This design was run with modified .lib files in place of the original ASAP7 PDK's. Gate delays, capacitances and power were changed (see the excerpt below), so these are not the results of the original ASAP7. The PDK's .lef, .gds and wire RC files are unchanged.

<file path="src/rtl/vote_input_conditioner.sv">
// Conditions four raw voter buttons into clean one-hot vote pulses:
// synchronize, debounce, one vote per press with release lockout, saturating tally.
module vote_input_conditioner #(
    parameter int unsigned DEBOUNCE_CYCLES = 4,
    parameter int unsigned LOCKOUT_CYCLES  = 2,
    parameter int unsigned COUNT_W         = 8
) (
    input  logic               clk,
    input  logic               RESET,
    input  logic [3:0]         btn,
    output logic [3:0]         vote_inp,
    output logic               vote_strobe,
    output logic               multi_press,
    output logic               busy,
    output logic [COUNT_W-1:0] vote_count
);

    localparam int unsigned CNT_W  = (DEBOUNCE_CYCLES <= 2) ? 1 : $clog2(DEBOUNCE_CYCLES);
    localparam int unsigned LCNT_W = (LOCKOUT_CYCLES <= 2) ? 1 : $clog2(LOCKOUT_CYCLES);
    localparam logic [CNT_W-1:0]  CNT_LAST  = CNT_W'(DEBOUNCE_CYCLES - 1);
    localparam logic [LCNT_W-1:0] LCNT_LAST = LCNT_W'(LOCKOUT_CYCLES - 1);

    typedef enum logic [1:0] {
        IDLE,
        DEBOUNCE,
        EMIT,
        WAIT_RELEASE
    } state_t;

    state_t             state;
    logic [3:0]         sync_1;
    logic [3:0]         btn_s;
    logic [3:0]         cand;
    logic [CNT_W-1:0]   cnt;
    logic [LCNT_W-1:0]  lcnt;
    logic               cand_onehot;

    // Two-flop synchronizer; everything downstream looks only at btn_s.
    always_ff @(posedge clk or posedge RESET) begin
        if (RESET) begin
            sync_1 <= 4'b0000;
            btn_s  <= 4'b0000;
        end else begin
            sync_1 <= btn;
            btn_s  <= sync_1;
        end
    end

    assign cand_onehot = (cand != 4'b0000) && ((cand & (cand - 4'd1)) == 4'b0000);

    // Vote outputs are loaded on the DEBOUNCE->EMIT edge so they are valid during EMIT.
    always_ff @(posedge clk or posedge RESET) begin
        if (RESET) begin
            state       <= IDLE;
            cand        <= 4'b0000;
            cnt         <= '0;
            lcnt        <= '0;
            vote_inp    <= 4'b0000;
            vote_strobe <= 1'b0;
            multi_press <= 1'b0;
            busy        <= 1'b0;
            vote_count  <= '0;
        end else begin
            vote_inp    <= 4'b0000;
            vote_strobe <= 1'b0;
            multi_press <= 1'b0;
            case (state)
                IDLE: begin
                    if (btn_s != 4'b0000) begin
                        cand  <= btn_s;
                        cnt   <= CNT_W'(1);
                        state <= DEBOUNCE;
                        busy  <= 1'b1;
                    end
                end
                DEBOUNCE: begin
                    if (btn_s == 4'b0000) begin
                        state <= IDLE;
                        busy  <= 1'b0;
                    end else if (btn_s != cand) begin
                        cand <= btn_s;
                        cnt  <= CNT_W'(1);
                    end else if (cnt == CNT_LAST) begin
                        state <= EMIT;
                        lcnt  <= '0;
                        if (cand_onehot) begin
                            vote_inp    <= cand;
                            vote_strobe <= 1'b1;
                            if (vote_count != {COUNT_W{1'b1}})
                                vote_count <= vote_count + COUNT_W'(1);
                        end else begin
                            multi_press <= 1'b1;
                        end
                    end else begin
                        cnt <= cnt + CNT_W'(1);
                    end
                end
                EMIT: begin
                    state <= WAIT_RELEASE;
                    lcnt  <= '0;
                end
                WAIT_RELEASE: begin
                    // Any activity restarts the release window; held buttons never re-vote.
                    if (btn_s != 4'b0000) begin
                        lcnt <= '0;
                    end else if (lcnt == LCNT_LAST) begin
                        state <= IDLE;
                        busy  <= 1'b0;
                    end else begin
                        lcnt <= lcnt + LCNT_W'(1);
                    end
                end
                default: begin
                    state <= IDLE;
                    busy  <= 1'b0;
                end
            endcase
        end
    end

endmodule

</file>
<file path="config.mk">
export PLATFORM = asap7
export DESIGN_NAME = vote_input_conditioner
export DESIGN_NICKNAME = d
export VERILOG_FILES = /design/src/rtl/vote_input_conditioner.sv
export SDC_FILE = /design/constraint.sdc
export NUM_CORES = 1
export LEC_CHECK = 0
export BUFFER_PORTS_ARGS = -buffer_cell BUFx2_ASAP7_75t_R
export CAP_MARGIN = 10
export CORE_AREA = 1.2 1.2 7.9 8.1
export CORNER = WC
export DETAILED_ROUTE_END_ITERATION = 6
export DIE_AREA = 0 0 9.1 9.3
export PLACE_DENSITY = 0.73
export SYNTH_ARGS = -nofsm -noshare
export SYNTH_HDL_FRONTEND = slang
export SYNTH_SLANG_ARGS = --single-unit
export WC_NLDM_LIB_FILES = /design/modified/asap7sc7p5t_AO_RVT_SS_nldm_211120.lib /design/modified/asap7sc7p5t_INVBUF_RVT_SS_nldm_220122.lib /design/modified/asap7sc7p5t_OA_RVT_SS_nldm_211120.lib /design/modified/asap7sc7p5t_SIMPLE_RVT_SS_nldm_211120.lib /design/modified/asap7sc7p5t_SEQ_RVT_SS_nldm_220123.lib
</file>
<file path="constraint.sdc">
# times in ps, capacitances in fF
create_clock -name clk -period 360 [get_ports clk]
set_input_delay 36 -clock clk [delete_from_list [all_inputs] [get_ports clk]]
set_output_delay 36 -clock clk [all_outputs]
set_load 2 [all_outputs]
</file>
<file path="asap7_excerpts/config.mk">
# From asap7/config.mk (excerpt)
# The design's config.mk overrides what is set with ?=.
export DONT_USE_CELLS          = *x1p*_ASAP7* *xp*_ASAP7*
export DONT_USE_CELLS          += SDF* ICG*
export IO_PLACER_H             ?= M4
export IO_PLACER_V             ?= M5
export MIN_ROUTING_LAYER       ?= M2
export MIN_CLK_ROUTING_LAYER   ?= M4
export MAX_ROUTING_LAYER       ?= M7
</file>
<file path="asap7_excerpts/tech.lef">
# From asap7/lef/asap7_tech_1x_201209.lef (excerpt)
LAYER M1
  TYPE ROUTING ;
  DIRECTION VERTICAL ;
  PITCH 0.036 ;
  WIDTH 0.018 ;
END M1
LAYER M2
  TYPE ROUTING ;
  DIRECTION HORIZONTAL ;
  WIDTH 0.018 ;
  PITCH 0.045 0.036 ;
END M2
LAYER M3
  TYPE ROUTING ;
  DIRECTION VERTICAL ;
  PITCH 0.036 ;
  WIDTH 0.018 ;
END M3
LAYER M4
  TYPE ROUTING ;
  DIRECTION HORIZONTAL ;
  PITCH 0.048 ;
  WIDTH 0.024 ;
END M4
LAYER M5
  TYPE ROUTING ;
  DIRECTION VERTICAL ;
  PITCH 0.048 ;
  WIDTH 0.024 ;
END M5
LAYER M6
  TYPE ROUTING ;
  DIRECTION HORIZONTAL ;
  PITCH 0.064 ;
  WIDTH 0.032 ;
END M6
LAYER M7
  TYPE ROUTING ;
  DIRECTION VERTICAL ;
  PITCH 0.064 ;
  WIDTH 0.032 ;
  TYPE ROUTING ;
  DIRECTION VERTICAL ;
END M7
# From asap7/lef/asap7sc7p5t_28_R_1x_220121a.lef (excerpt)
SITE asap7sc7p5t
  CLASS CORE ;
  SIZE 0.054 BY 0.270 ;
END asap7sc7p5t
</file>
<file path="asap7_excerpts/setRC.tcl">
# From asap7/setRC.tcl (excerpt)
# Resistance in kohm and capacitance in fF, per um of wire. Final timing uses extracted values instead.
set_layer_rc -layer M2 -resistance 4.62311E-02 -capacitance 1.84542E-01
set_layer_rc -layer M3 -resistance 3.63251E-02 -capacitance 1.53955E-01
set_layer_rc -layer M4 -resistance 2.03083E-02 -capacitance 1.89434E-01
set_layer_rc -layer M5 -resistance 1.93005E-02 -capacitance 1.71593E-01
set_layer_rc -layer M6 -resistance 1.18619E-02 -capacitance 1.76146E-01
set_layer_rc -layer M7 -resistance 1.25311E-02 -capacitance 1.47030E-01
set_wire_rc -signal -resistance 3.23151E-02 -capacitance 1.73323E-01
set_wire_rc -clock -resistance 5.13971E-02 -capacitance 1.44549E-01
</file>
<file path="asap7_excerpts/modified/cells.lib">
/* Modified .lib (not the original ASAP7 values) */
/* An excerpt, not the whole library; the values are the modified ones that the flow read. It holds,
   for a selection of cell families, the type with the most instances after synthesis of the first
   run. It also covers part of the worst setup path after synthesis of the first run. Some of that
   path's arcs have their delay table, with only the index points near the path's slews and loads.
   Of an arc's conditions, only those that set its delay on the path are kept. Further tables are
   examples, with their first few index points only. Units and nominal conditions, the same in each
   file, are given once. Other cells, attributes and tables are omitted. */
/* /design/modified/asap7sc7p5t_AO_RVT_SS_nldm_211120.lib (modified) */
library (asap7sc7p5t_AO_RVT_SS_nldm_211120) {
  delay_model : table_lookup;
  capacitive_load_unit (1,ff);
  leakage_power_unit : "1pW";
  time_unit : "1ps";
  voltage_unit : "1V";
  nom_voltage : 0.63;
  lu_table_template (delay_template_7x7_x1) {
    variable_1 : input_net_transition;
    variable_2 : total_output_net_capacitance;
  }
  cell (AOI21x1_ASAP7_75t_R) {
    area : 0.11664;
    leakage_power () {
      value : 2062;
    }
    pin (Y) {
      direction : output;
      function : "(!A1 * !B) + (!A2 * !B)";
      timing () {
        related_pin : "A1";
        timing_sense : negative_unate;
        timing_type : combinational;
        cell_rise (delay_template_7x7_x1) {
          index_1 ("5, 10, 20");
          index_2 ("0.36, 0.72, 1.44");
          values ( \
            "7.94937, 9.57178, 12.6956", \
            "8.73404, 10.3683, 13.5373", \
            "10.219, 11.9331, 15.1188" \
          );
        }
      }
    }
    pin (A1) {
      direction : input;
      capacitance : 0.988272;
      rise_capacitance : 0.979978;
      fall_capacitance : 0.988272;
    }
    pin (A2) {
      direction : input;
      capacitance : 0.849938;
      rise_capacitance : 0.849938;
      fall_capacitance : 0.847779;
    }
    pin (B) {
      direction : input;
      capacitance : 1.0237;
      rise_capacitance : 1.0237;
      fall_capacitance : 1.02167;
    }
  }
}
/* /design/modified/asap7sc7p5t_INVBUF_RVT_SS_nldm_220122.lib (modified) */
library (asap7sc7p5t_INVBUF_RVT_SS_nldm_211120) {
  lu_table_template (delay_template_7x7_x1) {
    variable_1 : input_net_transition;
    variable_2 : total_output_net_capacitance;
  }
  power_lut_template (power_template_7x7_x1) {
    variable_1 : input_transition_time;
    variable_2 : total_output_net_capacitance;
  }
  cell (BUFx3_ASAP7_75t_R) {
    area : 0.08748;
    pin (Y) {
      direction : output;
      function : "A";
      timing () {
        related_pin : "A";
        timing_sense : positive_unate;
        timing_type : combinational;
        cell_fall (delay_template_7x7_x1) {
          index_1 ("20, 40");
          index_2 ("2.88, 5.76, 11.52");
          values ( \
            "30.1287, 35.2174, 44.218", \
            "36.363, 41.4708, 50.4678" \
          );
        }
      }
    }
    pin (A) {
      direction : input;
      capacitance : 0.728757;
      rise_capacitance : 0.728693;
      fall_capacitance : 0.728757;
    }
  }
  cell (BUFx8_ASAP7_75t_R) {
    area : 0.17496;
    leakage_power () {
      value : 7986.9;
    }
    pin (Y) {
      direction : output;
      function : "A";
    }
    pin (A) {
      direction : input;
      capacitance : 0.986793;
      rise_capacitance : 0.986793;
      fall_capacitance : 0.98608;
    }
  }
  cell (INVx1_ASAP7_75t_R) {
    area : 0.04374;
    leakage_power () {
      value : 473.796;
    }
    pin (Y) {
      direction : output;
      function : "!A";
      timing () {
        related_pin : "A";
        timing_sense : negative_unate;
        timing_type : combinational;
        cell_rise (delay_template_7x7_x1) {
          index_1 ("5, 10");
          index_2 ("0.72, 1.44, 2.88");
          values ( \
            "11.029, 16.2319, 26.5054", \
            "12.9931, 18.2319, 28.5171" \
          );
        }
      }
      internal_power () {
        related_pin : "A";
        rise_power (power_template_7x7_x1) {
          index_1 ("5, 10");
          index_2 ("0.72, 1.44, 2.88");
          values ( \
            "0.0872493, 0.0885962, 0.0895537", \
            "0.0847552, 0.086675, 0.0878037" \
          );
        }
      }
    }
    pin (A) {
      direction : input;
      capacitance : 0.480376;
      rise_capacitance : 0.480376;
      fall_capacitance : 0.479833;
    }
  }
}
/* /design/modified/asap7sc7p5t_OA_RVT_SS_nldm_211120.lib (modified) */
library (asap7sc7p5t_OA_RVT_SS_nldm_211120) {
  lu_table_template (delay_template_7x7_x1) {
    variable_1 : input_net_transition;
    variable_2 : total_output_net_capacitance;
  }
  cell (OA21x2_ASAP7_75t_R) {
    area : 0.10206;
    leakage_power () {
      value : 1497.41;
    }
    pin (Y) {
      direction : output;
      function : "(A1 * B) + (A2 * B)";
      timing () {
        related_pin : "A1";
        timing_sense : positive_unate;
        timing_type : combinational;
        cell_rise (delay_template_7x7_x1) {
          index_1 ("5, 10, 20");
          index_2 ("1.44, 2.88");
          values ( \
            "19.0243, 22.6797", \
            "19.9889, 23.6493", \
            "22.1638, 25.8068" \
          );
        }
      }
    }
    pin (A1) {
      direction : input;
      capacitance : 0.456574;
      rise_capacitance : 0.452415;
      fall_capacitance : 0.456574;
    }
    pin (A2) {
      direction : input;
      capacitance : 0.483202;
      rise_capacitance : 0.483202;
      fall_capacitance : 0.482509;
    }
    pin (B) {
      direction : input;
      capacitance : 0.473131;
      rise_capacitance : 0.473131;
      fall_capacitance : 0.467737;
    }
  }
}
/* /design/modified/asap7sc7p5t_SIMPLE_RVT_SS_nldm_211120.lib (modified) */
library (asap7sc7p5t_SIMPLE_RVT_SS_nldm_211120) {
  lu_table_template (delay_template_7x7_x1) {
    variable_1 : input_net_transition;
    variable_2 : total_output_net_capacitance;
  }
  power_lut_template (power_template_7x7_x1) {
    variable_1 : input_transition_time;
    variable_2 : total_output_net_capacitance;
  }
  cell (AND3x1_ASAP7_75t_R) {
    area : 0.08748;
    leakage_power () {
      value : 1824.44;
    }
    pin (Y) {
      direction : output;
      function : "(A * B * C)";
      timing () {
        related_pin : "A";
        timing_sense : positive_unate;
        timing_type : combinational;
        cell_rise (delay_template_7x7_x1) {
          index_1 ("5, 10");
          index_2 ("0.72, 1.44, 2.88");
          values ( \
            "29.774, 35.1903, 44.5868", \
            "30.8978, 36.2822, 45.7056" \
          );
        }
      }
    }
    pin (A) {
      direction : input;
      capacitance : 0.543181;
      rise_capacitance : 0.541576;
      fall_capacitance : 0.543181;
    }
    pin (B) {
      direction : input;
      capacitance : 0.506022;
      rise_capacitance : 0.506022;
      fall_capacitance : 0.496964;
    }
    pin (C) {
      direction : input;
      capacitance : 0.50524;
      rise_capacitance : 0.50524;
      fall_capacitance : 0.494432;
    }
  }
  cell (NAND2x1_ASAP7_75t_R) {
    area : 0.08748;
    leakage_power () {
      value : 1030.1;
    }
    pin (Y) {
      direction : output;
      function : "(!A) + (!B)";
      timing () {
        related_pin : "A";
        timing_sense : negative_unate;
        timing_type : combinational;
        cell_rise (delay_template_7x7_x1) {
          index_1 ("5, 10, 20");
          index_2 ("0.72, 1.44");
          values ( \
            "11.0202, 14.5146", \
            "12.2307, 15.7551", \
            "14.8352, 18.3382" \
          );
        }
      }
    }
    pin (A) {
      direction : input;
      capacitance : 0.878654;
      rise_capacitance : 0.878654;
      fall_capacitance : 0.847799;
    }
    pin (B) {
      direction : input;
      capacitance : 0.878222;
      rise_capacitance : 0.878134;
      fall_capacitance : 0.878222;
    }
  }
  cell (NOR2x1_ASAP7_75t_R) {
    area : 0.08748;
    leakage_power () {
      value : 1731.24;
    }
    pin (Y) {
      direction : output;
      function : "(!A * !B)";
      timing () {
        related_pin : "A";
        timing_sense : negative_unate;
        timing_type : combinational;
        cell_rise (delay_template_7x7_x1) {
          index_1 ("5, 10");
          index_2 ("0.72, 1.44");
          values ( \
            "8.78516, 11.7147", \
            "9.81338, 12.7647" \
          );
        }
      }
    }
    pin (A) {
      direction : input;
      capacitance : 0.921401;
      rise_capacitance : 0.89483;
      fall_capacitance : 0.921401;
    }
    pin (B) {
      direction : input;
      capacitance : 0.936541;
      rise_capacitance : 0.936541;
      fall_capacitance : 0.934852;
    }
  }
  cell (OR4x1_ASAP7_75t_R) {
    area : 0.10206;
    leakage_power () {
      value : 1249.87;
    }
    pin (Y) {
      direction : output;
      function : "(A) + (B) + (C) + (D)";
      timing () {
        related_pin : "C";
        timing_sense : positive_unate;
        timing_type : combinational;
        cell_fall (delay_template_7x7_x1) {
          index_1 ("10, 20, 40");
          index_2 ("0.72, 1.44, 2.88");
          values ( \
            "47.1703, 52.4111, 60.7901", \
            "48.7215, 53.9563, 62.3381", \
            "51.591, 56.8216, 65.2133" \
          );
        }
      }
    }
    pin (A) {
      direction : input;
      capacitance : 0.515209;
      rise_capacitance : 0.515209;
      fall_capacitance : 0.512588;
    }
    pin (B) {
      direction : input;
      capacitance : 0.474188;
      rise_capacitance : 0.468237;
      fall_capacitance : 0.474188;
    }
    pin (C) {
      direction : input;
      capacitance : 0.470443;
      rise_capacitance : 0.463091;
      fall_capacitance : 0.470443;
    }
    pin (D) {
      direction : input;
      capacitance : 0.4882;
      rise_capacitance : 0.479221;
      fall_capacitance : 0.4882;
    }
  }
  cell (OR5x1_ASAP7_75t_R) {
    area : 0.11664;
    pin (Y) {
      direction : output;
      function : "(A) + (B) + (C) + (D) + (E)";
      timing () {
        related_pin : "D";
        timing_sense : positive_unate;
        timing_type : combinational;
        cell_fall (delay_template_7x7_x1) {
          index_1 ("20, 40");
          index_2 ("0.72, 1.44, 2.88, 5.76");
          values ( \
            "60.2758, 66.1565, 75.4437, 90.4326", \
            "63.0079, 68.8839, 78.1647, 93.1633" \
          );
        }
      }
    }
    pin (A) {
      direction : input;
      capacitance : 0.449244;
      rise_capacitance : 0.449244;
      fall_capacitance : 0.447308;
    }
    pin (B) {
      direction : input;
      capacitance : 0.404307;
      rise_capacitance : 0.398508;
      fall_capacitance : 0.404307;
    }
    pin (C) {
      direction : input;
      capacitance : 0.40287;
      rise_capacitance : 0.395321;
      fall_capacitance : 0.40287;
    }
    pin (D) {
      direction : input;
      capacitance : 0.404061;
      rise_capacitance : 0.395168;
      fall_capacitance : 0.404061;
    }
    pin (E) {
      direction : input;
      capacitance : 0.438653;
      rise_capacitance : 0.428841;
      fall_capacitance : 0.438653;
    }
  }
  cell (TIEHIx1_ASAP7_75t_R) {
    area : 0.04374;
    leakage_power () {
      value : 0.688397;
    }
    pin (H) {
      direction : output;
      function : "1";
    }
  }
  cell (XNOR2x1_ASAP7_75t_R) {
    area : 0.17496;
    pin (Y) {
      direction : output;
      function : "(A * B) + (!A * !B)";
      timing () {
        related_pin : "B";
        timing_sense : negative_unate;
        timing_type : combinational;
        when : "!A";
        cell_rise (delay_template_7x7_x1) {
          index_1 ("20, 40");
          index_2 ("0.72, 1.44");
          values ( \
            "13.2157, 16.5698", \
            "16.1036, 19.9697" \
          );
        }
      }
    }
    pin (A) {
      direction : input;
      capacitance : 1.74138;
      rise_capacitance : 1.72644;
      fall_capacitance : 1.74138;
    }
    pin (B) {
      direction : input;
      capacitance : 1.7524;
      rise_capacitance : 1.7452;
      fall_capacitance : 1.7524;
    }
  }
  cell (XNOR2x2_ASAP7_75t_R) {
    area : 0.16038;
    leakage_power () {
      value : 2656.77;
    }
    pin (Y) {
      direction : output;
      function : "(A * B) + (!A * !B)";
      internal_power () {
        related_pin : "B";
        when : "!A";
        rise_power (power_template_7x7_x1) {
          index_1 ("5, 10");
          index_2 ("1.44, 2.88, 5.76");
          values ( \
            "0.417496, 0.423453, 0.429219", \
            "0.413676, 0.419507, 0.425295" \
          );
        }
      }
    }
    pin (A) {
      direction : input;
      capacitance : 1.12774;
      rise_capacitance : 1.12672;
      fall_capacitance : 1.12774;
    }
    pin (B) {
      direction : input;
      capacitance : 1.07349;
      rise_capacitance : 1.07349;
      fall_capacitance : 0.96706;
    }
  }
  cell (XOR2x2_ASAP7_75t_R) {
    area : 0.16038;
    pin (Y) {
      direction : output;
      function : "(A * !B) + (!A * B)";
      timing () {
        related_pin : "A";
        timing_sense : positive_unate;
        timing_type : combinational;
        when : "!B";
        cell_fall (delay_template_7x7_x1) {
          index_1 ("20, 40, 80");
          index_2 ("1.44, 2.88");
          values ( \
            "31.2085, 35.1632", \
            "35.7922, 39.7016", \
            "43.9101, 47.9511" \
          );
        }
      }
    }
    pin (A) {
      direction : input;
      capacitance : 1.05907;
      rise_capacitance : 0.979384;
      fall_capacitance : 1.05907;
    }
    pin (B) {
      direction : input;
      capacitance : 1.12644;
      rise_capacitance : 1.12644;
      fall_capacitance : 1.11644;
    }
  }
}
/* /design/modified/asap7sc7p5t_SEQ_RVT_SS_nldm_220123.lib (modified) */
library (asap7sc7p5t_SEQ_RVT_SS_nldm_220123) {
  lu_table_template (delay_template_7x7) {
    variable_1 : input_net_transition;
    variable_2 : total_output_net_capacitance;
  }
  power_lut_template (passive_power_template_7x1) {
    variable_1 : input_transition_time;
  }
  cell (DFFASRHQNx1_ASAP7_75t_R) {
    area : 0.37908;
    leakage_power () {
      value : 2442.68;
    }
    pin (QN) {
      direction : output;
      function : "IQN";
      timing () {
        related_pin : "CLK";
        timing_sense : non_unate;
        timing_type : rising_edge;
        cell_fall (delay_template_7x7) {
          index_1 ("5, 10, 20");
          index_2 ("2.88, 5.76");
          values ( \
            "77.9205, 93.333", \
            "79.3125, 94.7145", \
            "82.0748, 97.4835" \
          );
        }
      }
    }
    pin (CLK) {
      direction : input;
      capacitance : 0.48172;
      rise_capacitance : 0.48172;
      fall_capacitance : 0.48107;
      internal_power () {
        when : "(!D * !RESETN * !SETN * !QN)";
        rise_power (passive_power_template_7x1) {
          index_1 ("5, 10, 20");
          values ( \
            "0.201655, 0.200161, 0.197796" \
          );
        }
      }
    }
    pin (D) {
      direction : input;
      capacitance : 0.58587;
      rise_capacitance : 0.58587;
      fall_capacitance : 0.579079;
    }
    pin (RESETN) {
      direction : input;
      capacitance : 0.781468;
      rise_capacitance : 0.781468;
      fall_capacitance : 0.778183;
    }
    pin (SETN) {
      direction : input;
      capacitance : 1.13932;
      rise_capacitance : 1.13932;
      fall_capacitance : 1.13875;
    }
    ff (IQN,IQNN) {
      clear : "!SETN";
      clocked_on : "CLK";
      next_state : "!D";
      preset : "!RESETN";
    }
  }
}
</file>
The following results are with the modified .lib, not the original.
# Cells and area after synthesis of the first run, for the excerpt's cell types
# synth_cells_by_type
lib_cell,count,total_area_um2
DFFASRHQNx1,32,12.131
INVx1,27,1.181
OA21x2,7,0.714
NOR2x1,7,0.612
OR4x1,6,0.612
XNOR2x2,5,0.802
AND3x1,4,0.350
NAND2x1,4,0.350
XOR2x2,3,0.481
AOI21x1,3,0.350
OR5x1,3,0.350
BUFx8,1,0.175
XNOR2x1,1,0.175
BUFx3,1,0.087
TIEHIx1,1,0.044
types not in the excerpt (15),29,3.222
all cells,134,21.637

# Cell delays on the worst setup path before layout of the first run
# Ideal clock, no wire load.
# synth_path_start
path_type,register to register
launch_clock_arrival_ps,0.0
# synth_arcs
lib_cell,pins,edge_in_out,input_slew_ps,load_fF,cell_delay_ps,out_arrival_ps
DFFASRHQNx1,CLK->QN,rise->fall,0.0,5.01,87.9,87.9
XOR2x2,A->Y,fall->fall,60.0,0.47,37.2,125.1
OR4x1,C->Y,fall->fall,10.6,2.09,56.3,181.4
OR5x1,D->Y,fall->fall,30.3,0.73,61.8,243.2
BUFx3,A->Y,fall->fall,21.8,5.04,34.5,277.7
OR5x1,D->Y,fall->fall,21.8,1.75,68.4,346.1
XNOR2x1,B->Y,fall->rise,31.0,0.59,14.1,360.2
# synth_path_end
t_arrival_ps,360.2
t_required_ps,332.8
path_slack_ps,-27.4

The following results are with the modified .lib, not the original.
==> impl_metrics.ini, run 1 <==
[status]
status = complete, but fails checks
violations = setup timing

[placed_design]
port-buffer-count = 20
place_congestion = 0.482
dp_slack_ps = -8.98
dp_hpwl_um = 263
dpl-instance-area_um2 = 26.4
numPlacedInstances = 242

[logic_synthesis]
synth_area_um2 = 21.6
synth_top_cell_by_area = DFFASRHQNx1
syn-instance-count = 134
synth_top_area_frac = 0.561
yosys-top-cells-area = DFFASRHQNx1 56%, INVx1 5.5%, XNOR2x2 3.7%, OA21x2 3.3%, NOR2x1 2.8%
avgSynthCellArea_um2 = 0.161
synthFlopType = DFFASRHQNx1
ys_types = 30
yosysWarnings = 1
synth_seq_area_share = 0.561
yosys_register_bits = 32
yosysMostFrequentCell = DFFASRHQNx1
async_flop_share = 1.00
synthTopCellsByCount = 32 x DFFASRHQNx1, 27 x INVx1, 7 x NOR2x1, 7 x OA21x2, 6 x OR4x1

[timing]
finalSetupViolCount = 4
min_period_ps = 362
drv_slew = 0
setup_slack_ps = -2.00
fin_skew_ps = 6.41
tightestPinTransition_ps = 257
hold_violations = 0
fmax_mhz = 2760
relSlewSlack = 0.196
rsz0062_at_grt = yes
timing.final.crit_share = 1.01
setup_tns_ps = -3.03

[drt]
vias = 1405
final_antenna_net_count = 0
drc = 0
vias_per_cell = 5.38
avgRoutedWirePerCell_um = 1.36
routed_wl_um = 354
dr.pass1.iters = 2
drt_iter0_drc = 21

[global_routing]
grt_max_degree = 33
grt_usage = 0.0574
overflow = 0
grt_first_pass_wirelength_um = 616
grt_pass1_vias = 1402

[floorplan]
num_rows = 25
num_io_pins = 21
die_x_um = 9.10
start_util = 0.483
core_um2 = 44.8
die-height_um = 9.30
fp.dieArea_um2 = 84.6

[cts]
numCtsBuffers = 5
clock_path_buffers = 2
root_buffer = BUFx2
cts_tree = built
h-tree-depth = 2
clock_sinks = 32
clock_latency_ps = 70
path_clk_slew_ps = 42

[pwr]
p_per_area_nw_per_um2 = 7840
ir_drop_mv = 1.74
p_leak_nw = 265

[worst_setup_path]
crit_top_cell = OR4x1
cp_num_cells = 5
worstSetupEndpointType = flop
rrSetupSlack_ps = -2
arrival_ps = 410
endpoint = vote_count[1]
crit_family = simple AND/OR/NAND/NOR gates
critical_path_required_ps = 408
cp_max_fo = 5
critPathLaunchType = flop
crit_type = flop to flop
reg2reg_from = btn_s[3]
path_cells = XOR2x1, OR4x1, OR5x2, OR4x1, XNOR2x2
critPathMaxStageDelay_ps = 89
rr_worst_depth = 5
path_buf_inv = 0
cp_slowest_cell = DFFASRHQNx1
startpoint = btn_s[3]
rr_endpoint = vote_count[1]

[final_layout]
finalNonFillerCells = 261
postLayoutCellArea_um2 = 28.0
n_antenna_cell = 0
area_delta_synth_final_pct = 29.6
final_util = 0.625
drive_gt1_frac = 0.370
nets = 217

[min_path]
worstHoldPathType = input port to flop
worstHoldStart = btn[0]

[flow_run]
maxCapViolCount = 0
flip-flops by register name, indices dropped and copies added (netlist names):
register and count:
btn_s 4, vote_count 8, cnt 2, state 2
busy 1, lcnt 1, multi_press 1, sync_1 4
vote_inp 4, vote_strobe 1, cand 4
per-stage QoR:
step	hold WS, ps	power [mW]
2_1_floorplan	21.9	0.147
4_1_cts	10.1	0.221
6_report	12.3	0.220
5_1_grt	6.55	0.228
3_3_place_gp	44.5	0.156
3_5_place_dp	44.6	0.158
worst min-delay path, cell delays in order:
cell	delay, ps
BUFx2	21
BUFx2	23
BUFx2	24
logic make-up after synthesis:
logic type | after synthesis | share of synthesized area
AO/OA/AOI/OAI | 18 | 0.0896
XOR/XNOR | 11 | 0.0836
buffers and inverters | 32 | 0.0809
flip-flops | 32 | 0.561
other | 1 | 0.00202
AND/OR/NAND/NOR | 40 | 0.183
how the worst min path moves through the flow:
stage	slack (ps)	cells after the start	to
after floorplan	22	0	sync_1[0]
after global placement	44	1	sync_1[1]
after detailed placement	45	1	sync_1[0]
after CTS	10	3	sync_1[2]
after global routing	7	3	sync_1[1]
final	12	3	sync_1[0]
metal layers:
layer | vias up | share of wire | global-route usage | wire, um
M5 | 0 | 0.020 | 0.0174 | 7
M6 | 0 | 0 | 0 | 0
M7 | - | 0 | 0 | 0
M1 | 549 | - | - | -
M2 | 792 | 0.34 | 0.108 | 122
M3 | 51 | 0.55 | 0.125 | 195
M4 | 13 | 0.079 | 0.0280 | 28
layout make-up:
cell class | count | area, um2
Clock buffer | 7 | 0.714
Timing Repair Buffer | 42 | 3.08
Multi-Input combinational cell | 70 | 7.96
Tie cell | 32 | 1.40
Fill cell | 251 | 16.8
Tap cell | 50 | 1.46
Sequential cell | 32 | 12.1
Inverter | 28 | 1.30
layout by cell type (no fill, tap or decap), drive strengths merged, types with 2 or more instances in the layout:
master and instances:
OAI21 3, OR4 6, OR2 4, OR5 5, XNOR2 6, XOR2 5, OR3 5, TIEHI 32
AOI21 3, AND4 3, NOR2 7, INV 28, AO21 3, NAND2 4, AND2 2, OA21 7
BUF 49, DFFASRHQN 32, AND3 4
power breakdown:
part	total, mW	internal (mW)	switching (mW)	leakage [nW]
combinational	0.0780	0.0412	0.0366	209
clock	0.0601	0.0321	0.0280	13.7
sequential	0.0816	0.0723	0.00934	43.0
total	0.220	0.146	0.0740	265
timing repair:
| action | 4_1_cts | 5_1_grt |
|---|---|---|
| setup buffers | 2 | 1 |
| endpoints found under the hold margin | 4 | 0 |
| gates resized for setup | 1 | 0 |
| gates cloned | 1 | 0 |
| pin swaps | 0 | 3 |
| endpoints found under the setup margin | 11 | 8 |
| hold buffers | 8 | 0 |
Note: power is estimated with default switching activity, not from simulation.
==> run 2, diff against run 1 <==
--- a/config.mk
+++ b/config.mk
@@ -11,7 +11,9 @@
 export CORNER = WC
 export DETAILED_ROUTE_END_ITERATION = 6
 export DIE_AREA = 0 0 9.1 9.3
+export GPL_TIMING_DRIVEN = 0
 export PLACE_DENSITY = 0.73
+export RECOVER_POWER = 25
 export SYNTH_ARGS = -nofsm -noshare
 export SYNTH_HDL_FRONTEND = slang
 export SYNTH_SLANG_ARGS = --single-unit
The following results are with the modified .lib, not the original.
==> run 2 against run 1 <==
Net effect:
- the flow still finishes with violations (setup timing)
- register-to-register slack got worse by 22 ps
- sequential share of layout area down 0.66 points
- via count decreased by 1.8%
- flip-flop and latch count unchanged
- clock power increased by 4.7%
- sequential power is essentially flat
- count of clock-buffer cells in the layout did not move
- fmax shrank 5.6%
- highest routed layer unchanged
==> impl_metrics.ini, run 2 (synthesis gave the netlist of run 1 again) <==
[status]
status = complete, but fails checks
violations = setup timing

[final_layout]
postLayoutCellArea_um2 = 28.5
n_antenna_cell = 0
area_delta_synth_final_pct = 31.6
final_common_cell = BUFx2
finalNonFillerCells = 264
n_fill_cell = 229
layout_common_cells = 44 x BUFx2, 32 x DFFASRHQNx1, 32 x TIEHIx1
nets = 219
drive_gt1_frac = 0.374
max_flop_register = vote_count
largest_reg_flops = 8

[pwr]
ir_drop_mv = 1.83
p_leak_nw = 282
p_per_area_nw_per_um2 = 7920

[worst_setup_path]
rrSetupSlack_ps = -24
path_buf_inv = 1
reg2reg_from = cand[1]
crit_type = flop to flop
rr_endpoint = vote_count[1]
worstSetupEndpointType = flop
critical_path_required_ps = 407
crit_family = simple AND/OR/NAND/NOR gates
critPathLaunchType = flop
crit_top_cell = OR4x1
cp_num_cells = 6
cp_max_fo = 5
rr_worst_depth = 6
path_cells = XOR2x2, OR4x1, OR5x1, BUFx3, OR4x1, XNOR2x2
critPathMaxStageDelay_ps = 89
arrival_ps = 430
cp_slowest_cell = DFFASRHQNx1

[drt]
drc = 0
vias = 1380
final_antenna_net_count = 0
wl_m4_um = 28
avgRoutedWirePerCell_um = 1.29
routed.top_layer = M5
vias_per_cell = 5.23
routed_wl_um = 341
drt_iter0_drc = 17
m3_length_um = 190
dr.pass1.iters = 2
wl_m2_um = 114

[min_path]
hold_path_depth = 3
worstHoldPathType = input port to flop
hold_end = sync_1[1]
worstHoldStart = btn[1]

[placed_design]
port-buffer-count = 20
dp_hpwl_um = 256
place_congestion = 0.478
dpl-instance-area_um2 = 26.3
dp_slack_ps = -39.1
numPlacedInstances = 237

[floorplan]
start_util = 0.483
die-height_um = 9.30
num_io_pins = 21
core_um2 = 44.8
num_rows = 25
die_x_um = 9.10
fp.dieArea_um2 = 84.6

[timing]
hold_violations = 0
fin_skew_ps = 6.89
finalSetupViolCount = 12
tightestPinTransition_ps = 108
setup_slack_ps = -23.6
fmax_mhz = 2610
drv_slew = 0
relSlewSlack = 0.664
rsz0062_at_grt = yes
timing.final.crit_share = 1.07
min_period_ps = 384

[cts]
cts_tree = built
clock_latency_ps = 70
path_clk_slew_ps = 46
clock_path_buffers = 2
h-tree-depth = 2
root_buffer = BUFx2
numCtsBuffers = 5
clock_sinks = 32

[global_routing]
grt_max_degree = 15
grt_first_pass_wirelength_um = 581
grt_usage = 0.0540
grt_pass1_vias = 1295
overflow = 0

[flow_run]
maxCapViolCount = 0
## run 2: worst max path at each step
stage / start / end / slack, ps
finish: cand[1] / vote_count[1] / -24
global route: cand[1] / vote_count[1] / -32
CTS: cand[1] / vote_count[1] / -30
detailed placement: cand[3] / vote_count[1] / -39
global placement: cand[3] / vote_count[1] / -34
floorplan: cand[3] / vote_count[1] / -19
## run 2: area by class of cell
cell class / count / area (um2) / area share
plain buffers: 4 / 0.481 / 0.0169
well taps: 50 / 1.46 / 0.0512
clock buffers: 7 / 0.714 / 0.0251
repair buffers: 41 / 3.09 / 0.109
tie cells: 32 / 1.40 / 0.0492
inverters: 28 / 1.28 / 0.0451
flip-flops and latches: 32 / 12.1 / 0.426
clock inverters: 1 / 0.0875 / 0.00307
multi-input cells: 69 / 7.83 / 0.275
## run 2: stage by stage
| stage | setup TNS, ps | util | hold WS (ps) | power, mW |
|---|---|---|---|---|
| 5_1_grt | -307 | 0.635 | 6.38 | 0.234 |
| 4_1_cts | -280 | 0.635 | 3.21 | 0.227 |
| 3_5_place_dp | -327 | 0.588 | 44.6 | 0.159 |
| 6_report | -211 | 0.635 | 12.0 | 0.225 |
| 3_3_place_gp | -287 | 0.581 | 44.5 | 0.156 |
| 2_1_floorplan | -134 | - | 21.9 | 0.147 |
## run 2: where the power goes
group	internal, mW	switching [mW]	total (mW)	leakage (nW)
clock network	0.0331	0.0298	0.0629	14.6
logic	0.0448	0.0359	0.0809	224
registers	0.0722	0.00935	0.0816	43.0
## run 2: routing by layer
| metal | global-route usage | up-vias |
|---|---|---|
| M1 | - | 551 |
| M2 | 0.106 | 768 |
| M3 | 0.117 | 50 |
| M4 | 0.0240 | 11 |
| M5 | 0.0154 | 0 |
| M6 | 0 | 0 |
| M7 | 0 | - |
## run 2: what timing repair did
| item | 4_1_cts | 5_1_grt |
|---|---|---|
| gates cloned | 1 | 0 |
| setup buffers | 7 | 2 |
| gates resized for setup | 0 | 1 |
| pin swaps | 5 | 2 |
| endpoints found under the hold margin | 9 | 0 |
| hold buffers | 9 | 0 |
| endpoints found under the setup margin | 13 | 13 |
## run 2: worst register-to-register path, stage delays in order (launching register included)
cell	delay (ps)
DFFASRHQNx1	89
XOR2x2	34
OR4x1	55
OR5x1	68
BUFx3	35
OR4x1	47
XNOR2x2	32
